### src/rtl/sample_rate_bridge_pkg.sv
// Shared constants and types for the sample-rate bridge.
package sample_rate_bridge_pkg;

  localparam int OVF_W   = 8;
  localparam int OVF_MAX = 255;

  typedef enum logic {
    MODE_LATEST = 1'b0,
    MODE_QUEUE  = 1'b1
  } mode_t;

endpackage

### src/rtl/sample_rate_bridge_edge_sync.sv
// Two-flop synchronizer for the slow clock level plus rising-edge detect.
module edge_sync (
  input  logic clk,
  input  logic reset_n,
  input  logic async_in,
  output logic rise_pulse
);

  logic       s1;
  logic       s2;
  logic       p;
  logic [1:0] warm;

  // s2 still carries its reset value for the first two edges, so p is held
  // high until s2 reflects a real sample; a level high at release is not a rise.
  always_ff @(posedge clk or negedge reset_n) begin
    if (!reset_n) begin
      s1   <= 1'b0;
      s2   <= 1'b0;
      p    <= 1'b1;
      warm <= '0;
    end else begin
      s1   <= async_in;
      s2   <= s1;
      warm <= {warm[0], 1'b1};
      p    <= warm[1] ? s2 : 1'b1;
    end
  end

  assign rise_pulse = s2 & ~p;

endmodule

### src/rtl/sample_rate_bridge.sv
// Bridges producer samples to a slow consumer clock, either latest-value
// (overwrite) or queued (FIFO) delivery, with saturating drop counter.
module sample_rate_bridge
  import sample_rate_bridge_pkg::*;
#(
  parameter int W     = 12,
  parameter int CH    = 2,
  parameter int DEPTH = 4
) (
  input  logic                   clk,
  input  logic                   reset_n,
  input  logic                   slow_clk,
  input  logic                   in_valid,
  input  logic [CH*W-1:0]        data_in,
  input  logic                   mode_queue,
  output logic [CH*W-1:0]        data_out,
  output logic                   out_tick,
  output logic [$clog2(DEPTH):0] fifo_level,
  output logic [OVF_W-1:0]       overflow_cnt
);

  localparam int PTR_W = $clog2(DEPTH);
  localparam int LVL_W = PTR_W + 1;

  logic             tick;
  mode_t            mode_r;
  logic [CH*W-1:0]  hold;
  logic             fresh;
  logic [CH*W-1:0]  mem [DEPTH];
  logic [PTR_W-1:0] wr_ptr;
  logic [PTR_W-1:0] rd_ptr;
  logic [LVL_W-1:0] count;

  logic mode_chg;
  logic is_q;
  logic full;
  logic empty;
  logic q_push;
  logic q_pop;
  logic q_drop;
  logic l_write;
  logic l_load;

  edge_sync u_edge_sync (
    .clk        (clk),
    .reset_n    (reset_n),
    .async_in   (slow_clk),
    .rise_pulse (tick)
  );

  // Pop decisions use the pre-push count, so a push into an empty queue is
  // never forwarded in the same cycle.
  always_comb begin
    mode_chg = (mode_t'(mode_queue) != mode_r);
    is_q     = (mode_r == MODE_QUEUE);
    full     = (count == LVL_W'(DEPTH));
    empty    = (count == '0);
    q_pop    = !mode_chg && is_q && tick && !empty;
    q_push   = !mode_chg && is_q && in_valid && (!full || q_pop);
    q_drop   = !mode_chg && is_q && in_valid && full && !q_pop;
    l_write  = !mode_chg && !is_q && in_valid;
    l_load   = !mode_chg && !is_q && tick && fresh;
  end

  always_ff @(posedge clk) begin
    if (q_push) mem[wr_ptr] <= data_in;
  end

  always_ff @(posedge clk or negedge reset_n) begin
    if (!reset_n) begin
      mode_r       <= MODE_LATEST;
      hold         <= '0;
      fresh        <= 1'b0;
      wr_ptr       <= '0;
      rd_ptr       <= '0;
      count        <= '0;
      data_out     <= '0;
      out_tick     <= 1'b0;
      overflow_cnt <= '0;
    end else begin
      out_tick <= 1'b0;
      if (mode_chg) begin
        mode_r <= mode_t'(mode_queue);
        wr_ptr <= '0;
        rd_ptr <= '0;
        count  <= '0;
        fresh  <= 1'b0;
      end else begin
        if (q_push) wr_ptr <= wr_ptr + 1'b1;
        if (q_pop) begin
          rd_ptr   <= rd_ptr + 1'b1;
          data_out <= mem[rd_ptr];
          out_tick <= 1'b1;
        end
        count <= count + LVL_W'(q_push) - LVL_W'(q_pop);
        if (q_drop && overflow_cnt != OVF_W'(OVF_MAX))
          overflow_cnt <= overflow_cnt + 1'b1;

        if (l_write) hold <= data_in;
        if (l_load) begin
          data_out <= hold;
          out_tick <= 1'b1;
        end
        if (l_write)     fresh <= 1'b1;
        else if (l_load) fresh <= 1'b0;
      end
    end
  end

  assign fifo_level = is_q ? count : LVL_W'(fresh);

endmodule

### config.mk
export PLATFORM = ihp-sg13g2
export DESIGN_NAME = sample_rate_bridge
export DESIGN_NICKNAME = d
export VERILOG_FILES = /design/src/rtl/sample_rate_bridge_pkg.sv /design/src/rtl/sample_rate_bridge_edge_sync.sv /design/src/rtl/sample_rate_bridge.sv
export SDC_FILE = /design/constraint.sdc
export NUM_CORES = 1
export LEC_CHECK = 0
export ABC_AREA = 1
export BUFFER_PORTS_ARGS = -buffer_cell sg13g2_buf_4
export CAP_MARGIN = 10
export CORE_MARGIN = 24
export CORE_UTILIZATION = 25
export CTS_BUF_LIST = sg13g2_buf_4 sg13g2_buf_8
export DETAILED_ROUTE_END_ITERATION = 8
export PLACE_DENSITY = 0.4
export SYNTH_ARGS = -nofsm -noshare
export SYNTH_HDL_FRONTEND = slang
export SYNTH_HIERARCHICAL = 1
export SYNTH_SLANG_ARGS = --single-unit
### constraint.sdc
create_clock -name clk -period 2.84 [get_ports clk]
set_input_delay 0.568 -clock clk [delete_from_list [all_inputs] [get_ports clk]]
set_output_delay 0.568 -clock clk [all_outputs]
set_load 0.02 [all_outputs]
# Word-level counts from Yosys, hierarchy flattened
# Memories as Yosys holds them, arrays and structs flattened.
# Index checks and enable logic that the tools add are counted.
op_classes:
  add_sub_neg: 5
  n_mul: 0
  div: 0
  magnitude_cmp: 0
  eq_ne: 3
  shifts: 0
  muxes: 17
  n_bitwise: 3
  reduce_logical: 26
ops:
  columns: ["cell", "n"]
  rows:
  - ["24-bit 2-to-1 mux", 2]
  - ["1-bit logical AND", 12]
  - ["1-bit 2-to-1 mux", 9]
  - ["8-bit by 1-bit adder with 8-bit output, second input constant", 1]
  - ["2-bit 2-to-1 mux", 4]
  - ["8-bit != test, second input constant", 1]
  - ["3-bit 2-to-1 mux", 2]
  - ["2-bit AND reduction", 3]
  - ["2-bit nonzero test", 3]
  - ["1-bit zero test", 5]
  - ["2-bit by 1-bit adder with 2-bit output, second input constant", 2]
  - ["3-bit by 1-bit adder with 3-bit output", 1]
  - ["3-bit == test, second input constant", 1]
  - ["3-bit zero test", 1]
  - ["3-bit nonzero test", 1]
  - ["3-bit by 1-bit subtractor with 3-bit output", 1]
  - ["1-bit inverter", 2]
  - ["1-bit AND", 1]
  - ["1-bit logical OR", 1]
  - ["1-bit != test", 1]
word_totals:
  reg_bits: 71
  latch_bits: 0
  ram_bits: 96
  romBits: 0
  out_inout_bits: 36
  wordCells: 68
  mem_count: 1
mem_list:
  columns: ["memory", "depth", "word_bits", "read_ports", "rd_ports_with_merged_regs", "wr", "line", "text"]
  rows:
  - ["mem", 4, 24, 1, 0, 1, "sample_rate_bridge.sv:29", "logic [CH*W-1:0] mem [DEPTH];"]

# Logic depth before layout (Yosys ltp)
# Gate-level depths: netlist of run 1.
depth:
  word_depth: 10
  depth_mapped: 12
  mapped_depth_nobuf: 11

# By module
# The synthesis of run 1 kept the hierarchy.
by_module_without_submodules:
  columns: ["module", "instances", "cells_per_inst", "area_each_um2", "seq_area_each_um2"]
  rows:
  - ["sample_rate_bridge", 1, 794, 13349.6, 7936.2]
  - ["edge_sync", 1, 10, 288.5, 244.9]

# Worst setup path after synthesis of run 1
# OpenSTA, ideal clock, no wires.
synth_timing:
  kind: "input to register"
  startpoint: "input port mode_queue"
  endpoint: "memory mem[0][10] (netlist bit)"
  setup_time_ps: 127
  arrival_ps: 1242
  required_ps: 2713
  setup_slack_ps: 1472
  cell_stages: 9
  n_path_buf: 3
  cell_sequence: "nand3_1 > nand2_2 > nand2_2 > inv_2 > nand3_1 > buf_2 > buf_8 > buf_8 > o21ai_1"
synth_between:
  elab_chain_cells: 9
  word_cells_on_any_way: 10
  classes_between: "eq/ne (1); mux (2); reduce/logical (7)"
synth_rtl:
  columns: ["item", "line", "text"]
  rows:
  - ["from (decl)", "sample_rate_bridge.sv:15", "input logic mode_queue,"]
  - ["1-bit != test *", "sample_rate_bridge.sv:54", "mode_chg = (mode_t'(mode_queue) != mode_r);"]
  - ["1-bit zero test *", "sample_rate_bridge.sv:58, sample_rate_bridge.sv:59", null]
  - ["1-bit logical AND *", "sample_rate_bridge.sv:58, sample_rate_bridge.sv:59", null]
  - ["1-bit logical AND (2 in a row)", "sample_rate_bridge.sv:58", "q_pop = !mode_chg && is_q && tick && !empty;"]
  - ["1-bit logical OR", "sample_rate_bridge.sv:59", "q_push = !mode_chg && is_q && in_valid && (!full || q_pop);"]
  - ["1-bit logical AND *", "sample_rate_bridge.sv:59", null]
  - ["1-bit 2-to-1 mux *", "sample_rate_bridge.sv:66", "if (q_push) mem[wr_ptr] <= data_in;"]
  - ["1-bit 2-to-1 mux (implied by the code) *", "sample_rate_bridge.sv:66", null]
  - ["to (decl)", "sample_rate_bridge.sv:29", null]
# Mark *: on every way between the ends. The rest lies on a longest branch, timed or not.

# Final worst setup path of run 1
layout_timing:
  startpoint: "input port mode_queue"
  endpoint: "memory mem[0][18] (netlist bit)"
# Same word-level chain as after synthesis.

==> metrics.md, run 1 <==
| Metric | Value |
|---|---|
| Number of max-fanout violations in the final report | `1` |
| Finish-stage setup viols | `0` |
| First-pass GRT wire length | `42300 µm` |
| Avg Vias per Cell | `5.49` |
| PostCTS Resize Cnt | `0` |
| Yosys cell types | `26` |
| Global Route Usage Sum | `0.0460` |
| Routed length per placed instance | `26.1 µm` |
| Vias post-DR | `5720` |
| Clock latency on the worst-skew pair | `310 ps` |
| Clock root buffer master | `buf_8` |
| HPWL reported at the end of detailed placement | `20400 µm` |
| Remaining antenna violation count after routing | `0` |
| Total Negative Setup Slacks | `0 ps` |
| Start point of the critical path | `mode_queue` |
| Fill cells | `3625` |
| Cell area after placement | `15200 µm²` |
| H-tree level count | `5` |
| Die boundary width | `282 µm` |
| Element type at the critical path start | `input pin` |
| Startpoint of the worst-slack reg-to-reg timing path | `u_edge_sync/s2$_DFF_PN0_` |
| Type of the most critical hold path | `reg2reg` |
| Hold-fix buffers at CTS | `0` |
| Number of design-rule violations left by the first detailed-router iteration | `167` |
| CTS clk-pin slew, worst paths | `30 ps` |
| Pleak | `2.41 µW` |
| Most common cell after layout, fill and taps aside | `nand2_1` |
| Count of warnings emitted by yosys | `4` |
| Final Net Count | `1065` |
| Die Y | `282 µm` |
| Count of buffers added by post-CTS timing repair for setup | `0` |
| Initial Utilization | `0.254` |
| Residual DRC count | `0` |
| Max-cap check violation count | `0` |
| Worst setup path category | `in2reg` |
| Initial antenna violation count | `0` |
| Crit end category | `flip-flop` |
| Maximum number of pins on one net before global-route repair | `17` |
| Setup repair after global routing missed its margin | `no` |
| Area enclosed by the die boundary | `79300 µm²` |
| Finished Cell Area | `16300 µm²` |
| Share of final-layout standard cells stronger than drive strength 1 | `0.133` |
| Number of standard cells after synthesis | `804` |
| Final min period | `1590 ps` |
| Critical-path maximum fanout | `8` |
| Final-report max-slew violation count | `0` |
| Wire length after detailed routing | `27100 µm` |
| Total standard cell area after synthesis | `13600 µm²` |
| CTS buffer count | `49` |
| Number of storage elements in the synthesis netlist | `167` |
| Final critical-path share of the clock period | `0.559` |
| Arrival time of data at the critical path endpoint | `1760 ps` |
| Worst EP required | `3020 ps` |
| Row Count | `61` |
| CTS tree | `done` |
| Area Growth Syn to Fin | `19.9%` |
| Run status | `finished with violations` |
| Final critical-path setup slack | `1250 ps` |
| Highest Clock Rate | `0.630 GHz` |
| Global-route congestion overflow total | `0` |
| Sequential standard cell area | `8180 µm²` |
| Core outline area | `53800 µm²` |
| Number of sinks on the clock net | `167` |
| Ports | `65` |
| Maximum vdd ir drop | `20.3 mV` |
| Area of combinational cells with multiple inputs | `4450 µm²` |
| Seq/Total Area, Yosys | `0.600` |
| Setup Slack @ Placement | `871 ps` |
| Final count of hold timing violations | `0` |
| Worst-case clock buffer depth | `3` |
| Commonest cells after routing, fill and taps aside | `223 x nand2_1, 167 x dfrbpq_1, 149 x o21ai_1` |
| Worst hold slack | `191 ps` |
| Mean Syn Cell Area | `17.0 µm²` |
| Number of buffer cells added on primary ports | `64` |
| TAP cells | `0` |
| Hold wc startpoint | `u_edge_sync/s1$_DFF_PN0_` |
| Measured slew at the worst slew-check pin | `349 ps` |
| Violated checks | `max-fanout violations` |
| First-pass detailed-route iteration total | `4` |
| Routability congestion estimate from global placement | `0.491` |
| Relative slew slack | `0.861` |
| Number of antenna diodes | `0` |
| Number of global-route vias before repair | `6102` |
| Total power density per cell area | `373 nW/µm²` |
| Worst-case clock skew | `9.95 ps` |
[state kept, by name, indices dropped and copies added, names as in the netlist]
| register | flops |
|---|---|
| count | 3 |
| data_out | 24 |
| fresh | 1 |
| hold | 24 |
| is_q | 1 |
| mem | 96 |
| out_tick | 1 |
| overflow_cnt | 8 |
| rd_ptr | 2 |
| u_edge_sync/p | 1 |
| u_edge_sync/s1 | 1 |
| u_edge_sync/s2 | 1 |
| u_edge_sync/warm | 2 |
| wr_ptr | 2 |
[area by class of cell]
cell class                 instances  area share
sequential                       167       0.500
multi-input combinational        523       0.272
timing repair buffer             141      0.0919
clock buffer                      49      0.0707
tie                               97      0.0431
inverter                          57      0.0194
clock inverter                     7     0.00233
[cells in the mapped netlist (all sizes together)]
| library cell | number | area share |
|---|---|---|
| nand2 | 228 | 0.12 |
| nor2b | 6 | 0.0045 |
| nand2b | 5 | 0.0037 |
| nor2 | 24 | 0.014 |
| nor3 | 8 | 0.0059 |
| a21oi | 46 | 0.031 |
| dfrbpq | 167 | 0.60 |
| a22oi | 19 | 0.015 |
| buf | 55 | 0.050 |
| o21ai | 149 | 0.099 |
| mux2 | 4 | 0.0053 |
| inv | 57 | 0.023 |
| a21o | 1 | 0.00093 |
| nand3 | 29 | 0.019 |
| xnor2 | 4 | 0.0043 |
| tiehi | 2 | 0.0011 |
[critical path, cell delays in order]
cell     delay [ps]
buf_4            70
nand3_1         130
nand2_2          80
nand2_2          90
inv_2            60
nand3_1         300
buf_1           200
buf_1           160
o21ai_1         110
[logic make-up after synthesis]
logic type,Yosys count,synth area share
and+or+nand+nor,300,0.170
AOI/OAI and AO/OA,215,0.146
DFF,167,0.600
buffers and inverters,112,0.0729
xor gates and xnor gates,4,0.00426
muxes,4,0.00532
other,2,0.00106
[stage by stage]
| step | cells | util | power (µW) |
|---|---|---|---|
| after floorplan | 899 | - | 3940 |
| after global placement | 985 | 0.282 | 4150 |
| after detailed placement | 985 | 0.282 | 4160 |
| after CTS | 1041 | 0.304 | 6170 |
| after global routing | 1041 | 0.304 | 6340 |
| final | 1041 | 0.304 | 6100 |
[power breakdown]
part,internal [µW],switching [µW]
Clock,1270,712
Sequential,3570,104
Combinational,201,239
Total,5040,1060
[path summary, 6_finish.rpt]
kind / end / slack [ps] / cells past startpoint
min in group asynchronous: hold[18]$_DFFE_PN0P_ / 470 / 1
max in group asynchronous: overflow_cnt[4]$_DFFE_PN0P_ / 1670 / 4
max: mem[0][18]$_DFFE_PP_ / 1250 / 9
max reg2reg: mem[0][18]$_DFFE_PP_ / 1300 / 10
min: u_edge_sync/s2$_DFF_PN0_ / 190 / 0
min reg2reg: u_edge_sync/s2$_DFF_PN0_ / 190 / 0
[per-layer routing]
| layer | wire (µm) | vias up | part of all wire | GRT usage |
|---|---|---|---|---|
| Metal3 | 13200 | 27 | 0.48 | 0.0823 |
| Metal1 | - | 3142 | - | - |
| Metal4 | 245 | 0 | 0.0090 | 0 |
| Metal2 | 13700 | 2551 | 0.51 | 0.103 |
| Metal5 | 0 | - | 0 | 0 |
Note: power is estimated with default switching activity, not from simulation.
==> run 2, diff against run 1 <==
- PLACE_DENSITY: 0.4 -> 0.41
- clock period: 2.84 -> 1.4 ns (I/O delays scaled with it)
==> run 2 against run 1 <==
  * The run still ends with max-fanout violations unresolved
  * Worst setup slack lost 1100 ps
  * Sequential share of layout area shrank 1.2 points
  * First-iteration DRC count grew 25%
  * Clock power grew 100%
  * Cell count grew 2.7%
  * Clock-buffer cell count is the same
  * Combinational power grew 110%
  * Critical endpoint is now mem[2][2]$_DFFE_PP_
  * Largest cell class unchanged
==> metrics.md, run 2 (synthesis results as in run 1) <==
| Metric | Value |
|---|---|
| Run status | `finished with violations` |
| Violated checks | `max-fanout violations` |
| Number of buffer cells added on primary ports | `64` |
| Die boundary width | `282 µm` |
| Total power density per cell area | `742 nW/µm²` |
| Initial Utilization | `0.254` |
| Finish-stage setup viols | `0` |
| Avg Vias per Cell | `5.46` |
| Startpoint of the worst-slack reg-to-reg timing path | `u_edge_sync/s2$_DFF_PN0_` |
| Row Count | `61` |
| Commonest cells after routing, fill and taps aside | `223 x nand2_1, 167 x dfrbpq_1, 149 x o21ai_1` |
| Hold wc startpoint | `slow_clk` |
| Critical Path Max Stage Delay | `200 ps` |
| CTS tree | `done` |
| Worst-case clock skew | `8.32 ps` |
| Max-cap check violation count | `0` |
| Arrival time of data at the critical path endpoint | `1430 ps` |
| Final Net Count | `1093` |
| TAP cells | `0` |
| Highest Clock Rate | `0.794 GHz` |
| Worst EP required | `1570 ps` |
| Final-report max-slew violation count | `0` |
| Wire length after detailed routing | `28600 µm` |
| Most common cell after layout, fill and taps aside | `nand2_1` |
| Buffering stage count on the worst path with inverters included | `4` |
| Final critical-path share of the clock period | `0.900` |
| Fill cells | `3618` |
| Final core occ | `0.311` |
| Measured slew at the worst slew-check pin | `258 ps` |
| Die Y | `282 µm` |
| Number of design-rule violations left by the first detailed-router iteration | `208` |
| First-pass GRT wire length | `43700 µm` |
| Worst setup path category | `reg2reg` |
| H-tree level count | `5` |
| Crit end category | `flip-flop` |
| Number of sinks on the clock net | `167` |
| List of cells traversed by the critical path | `nand2_2, inv_2, nand3_1, nand2_2, nand2_2, inv_2, nand3_1, buf_2, buf_2, o21ai_1` |
| Worst-case clock buffer depth | `3` |
| Hold-fix buffers at CTS | `0` |
| First-pass detailed-route iteration total | `4` |
| Number of global-route vias before repair | `6351` |
| Worst hold slack | `69.7 ps` |
| HPWL reported at the end of detailed placement | `21600 µm` |
| Area enclosed by the die boundary | `79300 µm²` |
| Global Route Usage Sum | `0.0479` |
| Clock root buffer master | `buf_8` |
| Largest regs | `mem: 96 flops, data_out: 24 flops, hold: 24 flops` |
| Largest Register | `mem` |
| Number of antenna diodes | `0` |
| Ports | `65` |
| Number of max-fanout violations in the final report | `1` |
| Relative slew slack | `0.897` |
| Core outline area | `53800 µm²` |
| Number of flip-flops in the largest register | `96` |
| Setup repair after global routing missed its margin | `no` |
| Maximum number of pins on one net before global-route repair | `17` |
| Routability congestion estimate from global placement | `0.496` |
| Start point of the critical path | `u_edge_sync/s2$_DFF_PN0_` |
| Pleak | `2.39 µW` |
| Routed length per placed instance | `26.7 µm` |
| Slowest CP cell | `dfrbpq_1` |
| CTS clk-pin slew, worst paths | `30 ps` |
| Remaining antenna violation count after routing | `0` |
| Element type at the critical path start | `flip-flop` |
| Share of final-layout standard cells stronger than drive strength 1 | `0.171` |
| Final critical-path setup slack | `140 ps` |
| Clock latency on the worst-skew pair | `310 ps` |
| Cell with the most instances on the worst path | `nand2_2` |
| Final min period | `1260 ps` |
| Area Growth Syn to Fin | `22.8%` |
| Initial antenna violation count | `0` |
| Final count of hold timing violations | `0` |
| Type of the most critical hold path | `in2reg` |
| Vias post-DR | `5841` |
| Worst path top cell family by delay | `simple AND/OR/NAND/NOR gates` |
| Critical-path maximum fanout | `8` |
| Global-route congestion overflow total | `0` |
| Residual DRC count | `0` |
| CTS buffer count | `49` |
| Setup Slack @ Placement | `-19.1 ps` |
| Maximum vdd ir drop | `17.8 mV` |
[run 2: cell type report]
cell class,count,area (µm²),share of cell area
sequential,167,8180,0.488
multi-input combinational,523,4450,0.266
timing repair buffer,169,1900,0.113
clock buffer,49,1160,0.0690
tie,97,704,0.0420
inverter,57,318,0.0190
clock inverter,7,38.1,0.00227
[run 2: routing by layer]
metal,GRT usage,vias to the layer above,wire (µm)
Metal3,0.0859,34,14000
Metal2,0.107,2610,14500
Metal4,0,0,86
Metal5,0,-,0
Metal1,-,3197,-
[run 2: worst paths after layout]
check	end	slack, ps	cells past startpoint
hold / removal	u_edge_sync/s1$_DFF_PN0_	70	1
min in group asynchronous	data_out[10]$_DFFE_PN0P_	210	1
hold reg to reg	u_edge_sync/warm[1]$_DFF_PN0_	190	0
max in group asynchronous	u_edge_sync/s2$_DFF_PN0_	850	3
setup / recovery	mem[2][2]$_DFFE_PP_	140	10
setup reg to reg	mem[2][2]$_DFFE_PP_	140	10
[run 2: per-stage QoR]
stage	instance area [µm²]	instances	total power [µW]	setup TNS, ps
final	16700	1069	12400	0
after global routing	16700	1069	12900	0
after CTS	16700	1067	12500	0
after detailed placement	15500	1011	8470	-57.6
after global placement	15500	1011	8470	0
after floorplan	14300	899	8000	0
[run 2: power breakdown]
| part | internal [µW] | switching (µW) | total [µW] |
|---|---|---|---|
| clock network | 2580 | 1450 | 4030 |
| logic | 423 | 502 | 925 |
| registers | 7250 | 220 | 7470 |
[run 2: what timing repair did]
item                                    in CTS  in global routing
gates resized for setup                      0                  5
setup buffers                                0                  2
endpoints found under the setup margin       0                 38
==> run 3, diff against run 2 <==
- SYNTH_HIERARCHICAL: 1 -> unset
==> run 3 against run 2 <==
  * The flow still finishes with violations (max-fanout violations)
  * Total power up 0.36%
  * Critical endpoint is now mem[3][23]$_DFFE_PP_
  * Synthesized area is 0.85% higher
  * Via count decreased by 0.63%
  * First-iteration DRC count decreased by 8.2%
  * Core utilization is 0.091 points higher
  * Largest power group unchanged
  * Die area increased by 0.71%
  * Fmax is 2.9% higher
==> metrics.md, run 3 <==
| Metric | Value |
|---|---|
| Run status | `finished with violations` |
| Violated checks | `max-fanout violations` |
| Wire length after detailed routing | `28100 µm` |
| Critical-path maximum fanout | `6` |
| HPWL reported at the end of detailed placement | `21200 µm` |
| Residual DRC count | `0` |
| Number of sinks on the clock net | `167` |
| List of cells traversed by the critical path | `nand2_1, inv_1, nand2_2, nand2_2, nand2_2, nor2_2, inv_2, nor2_2, buf_2, buf_2, nor2_1, a21oi_1` |
| TAP cells | `0` |
| Share of total power in sequential cells | `0.602` |
| Number of max-fanout violations in the final report | `1` |
| Start point of the critical path | `u_edge_sync.s2$_DFF_PN0_` |
| Critical path depth | `12` |
| Wire length on Metal2 | `13900 µm` |
| Most instantiated flip-flop cell in the synthesis netlist | `dfrbpq_1` |
| Commonest cells after routing, fill and taps aside | `217 x nand2_1, 166 x dfrbpq_1, 121 x o21ai_1` |
| Startpoint of the worst-slack reg-to-reg timing path | `u_edge_sync.s2$_DFF_PN0_` |
| Total power density per cell area | `739 nW/µm²` |
| Cell with the most instances on the worst path | `nand2_2` |
| Vias post-DR | `5804` |
| Final min period | `1220 ps` |
| Final count of hold timing violations | `0` |
| PostCTS Resize Cnt | `0` |
| Max-cap check violation count | `0` |
| Slowest CP cell | `dfrbpq_1` |
| Count of warnings emitted by yosys | `1` |
| Final critical-path share of the clock period | `0.875` |
| Total standard cell area after synthesis | `13800 µm²` |
| Initial Utilization | `0.255` |
| Measured slew at the worst slew-check pin | `280 ps` |
| Finish-stage setup viols | `0` |
| Die Y | `283 µm` |
| Number of buffer cells added on primary ports | `64` |
| Total Negative Setup Slacks | `0 ps` |
| Number of design-rule violations left by the first detailed-router iteration | `191` |
| Highest Clock Rate | `0.817 GHz` |
| Metal3 usage in global routing | `0.0871` |
| Share of final-layout standard cells stronger than drive strength 1 | `0.183` |
| Switching fraction of total power | `0.175` |
| Maximum number of pins on one net before global-route repair | `17` |
| Pleak | `2.41 µW` |
| Die boundary width | `283 µm` |
| Number of antenna diodes | `0` |
| Initial antenna violation count | `0` |
| Count of buffers added by post-CTS timing repair for setup | `0` |
| Crit end category | `flip-flop` |
| CTS tree | `done` |
| CTS buffer count | `49` |
| Seq/Total Area, Yosys | `0.595` |
| Setup repair after global routing missed its margin | `no` |
| Final std cells w/o fill | `1075` |
| Core outline area | `54000 µm²` |
| Maximum vdd ir drop | `7.38 mV` |
| Portion of total power attributed to combinational logic | `0.075` |
| Yosys cell types | `27` |
| Metal3 Wirelength | `14100 µm` |
| Element type at the critical path start | `flip-flop` |
| Area enclosed by the die boundary | `79800 µm²` |
| Final Net Count | `1099` |
| Worst setup path category | `reg2reg` |
| NetSw | `2180 µW` |
| Register-to-register setup slack | `180 ps` |
| Worst EP required | `1580 ps` |
| Busiest layer in global routing | `Metal2` |
| Hold-fix buffers at CTS | `0` |
| Area Growth Syn to Fin | `22.6%` |
| First-pass detailed-route iteration total | `4` |
| Cell internal power dissipation | `10300 µW` |
| Buffering stage count on the worst path with inverters included | `4` |
| Most common cell after layout, fill and taps aside | `nand2_1` |
| Row Count | `61` |
| Global routing Metal2 resource utilization | `0.104` |
| Yosys top cell area share | `0.595` |
| Worst-case clock skew | `6.53 ps` |
| Fill cells | `3616` |
| Number of storage elements in the synthesis netlist | `167` |
| Number of standard cells after synthesis | `810` |
| Final-report max-slew violation count | `0` |
| Arrival time of data at the critical path endpoint | `1400 ps` |
| Relative slew slack | `0.888` |
| Clock share of power | `0.324` |
| Remaining antenna violation count after routing | `0` |
| Avg Vias per Cell | `5.40` |
| Critical Path Max Stage Delay | `180 ps` |
| Grt Metal4 use | `0` |
| Worst path top cell family by delay | `simple AND/OR/NAND/NOR gates` |
| Routed length per placed instance | `26.2 µm` |
| Mean Syn Cell Area | `17.0 µm²` |
| Largest Register | `mem` |
| Top cell type by total area after synthesis | `dfrbpq_1` |
| Clock latency on the worst-skew pair | `300 ps` |
| Placed Cells | `1019` |
| Worst-case clock buffer depth | `3` |
| First-pass GRT wire length | `43400 µm` |
| Metal4 routed wirelength | `135 µm` |
| Global Route Usage Sum | `0.0475` |
| Capture point of the critical path | `mem[3][23]$_DFFE_PP_` |
| Ports | `65` |
| Global-route congestion overflow total | `0` |
| Capture instance of the worst register-to-register path | `mem[3][23]$_DFFE_PP_` |
| Type of the most critical hold path | `in2reg` |
| Routability congestion estimate from global placement | `0.489` |
| CTS clk-pin slew, worst paths | `20 ps` |
| Number of flip-flops in the largest register | `96` |
| Synth cell count leaders | `217 x nand2_1, 167 x dfrbpq_1, 121 x o21ai_1` |
| R2R depth | `12` |
| Largest regs | `mem: 96 flops, data_out: 24 flops, hold: 24 flops` |
| H-tree level count | `5` |
| Clock root buffer master | `buf_8` |
| Most frequent cell after synthesis | `nand2_1` |
| Cells taking the most area after synthesis | `dfrbpq_1 59%, nand2_1 11%, o21ai_1 8.0%` |
| Number of global-route vias before repair | `6369` |
==> run 3: changes by cell type after synthesis, sizes merged, moves of 2 or more <==
cell,previous run,this run
nand2b,5,1
xor2,0,2
nor3,8,5
mux2,4,1
a21oi,46,69
nand2,228,226
buf,55,51
nor2,24,50
inv,57,59
nor2b,6,3
o21ai,149,121
==> run 3: metal layers <==
layer | share of wire | up-vias
Metal4 | 0.0048 | 0
Metal1 | - | 3220
Metal3 | 0.50 | 25
Metal5 | 0 | -
Metal2 | 0.49 | 2559
==> run 3: worst min-delay path by stage <==
| stage | startpoint | endpoint | slack (ps) | cells past startpoint |
|---|---|---|---|---|
| global placement | u_edge_sync.warm[0]$_DFF_PN0_ | u_edge_sync.warm[1]$_DFF_PN0_ | 180 | 0 |
| finish | slow_clk | u_edge_sync.s1$_DFF_PN0_ | 70 | 1 |
| global route | slow_clk | u_edge_sync.s1$_DFF_PN0_ | 20 | 1 |
| CTS | slow_clk | u_edge_sync.s1$_DFF_PN0_ | 40 | 1 |
| floorplan | u_edge_sync.s1$_DFF_PN0_ | u_edge_sync.s2$_DFF_PN0_ | 180 | 0 |
| detailed placement | u_edge_sync.warm[0]$_DFF_PN0_ | u_edge_sync.warm[1]$_DFF_PN0_ | 190 | 0 |
==> run 3: cell families after synthesis <==
family / after synthesis / share of synthesized area
AO/OA/AOI/OAI: 209 / 0.149
XOR/XNOR: 6 / 0.00633
buffers and inverters: 110 / 0.0718
flip-flops: 167 / 0.595
multiplexers: 1 / 0.00132
other: 1 / 0.000528
AND/OR/NAND/NOR: 316 / 0.177
==> run 3: per-stage QoR <==
step	power (µW)	setup WS (ps)	hold slack [ps]	utilization	area (µm²)
6_report	12500	175	69.7	0.312	16900
2_1_floorplan	8050	277	184	-	14500
3_3_place_gp	8500	62.2	184	0.290	15700
5_1_grt	12900	18.6	23.7	0.312	16900
4_1_cts	12600	128	44.3	0.312	16900
3_5_place_dp	8510	49.1	186	0.290	15700
==> run 3: area by class of cell <==
| type | instances | area, µm² | area share |
|---|---|---|---|
| Clock buffer | 49 | 1160 | 0.0685 |
| Timing Repair Buffer | 164 | 1870 | 0.111 |
| Inverter | 59 | 332 | 0.0197 |
| Multi-Input combinational cell | 532 | 4580 | 0.272 |
| Tie cell | 97 | 704 | 0.0417 |
| Clock inverter | 7 | 38.1 | 0.00226 |
| Sequential cell | 167 | 8180 | 0.485 |
==> run 3: power by group through the flow <==
| stage | Clock (µW) | Sequential [µW] | Combinational (µW) |
|---|---|---|---|
| after floorplan | 0 | 7570 | 486 |
| after global placement | 0 | 7560 | 938 |
| after detailed placement | 0 | 7560 | 944 |
| after CTS | 4120 | 7510 | 951 |
| after global routing | 4330 | 7550 | 1060 |
| final | 4030 | 7500 | 930 |
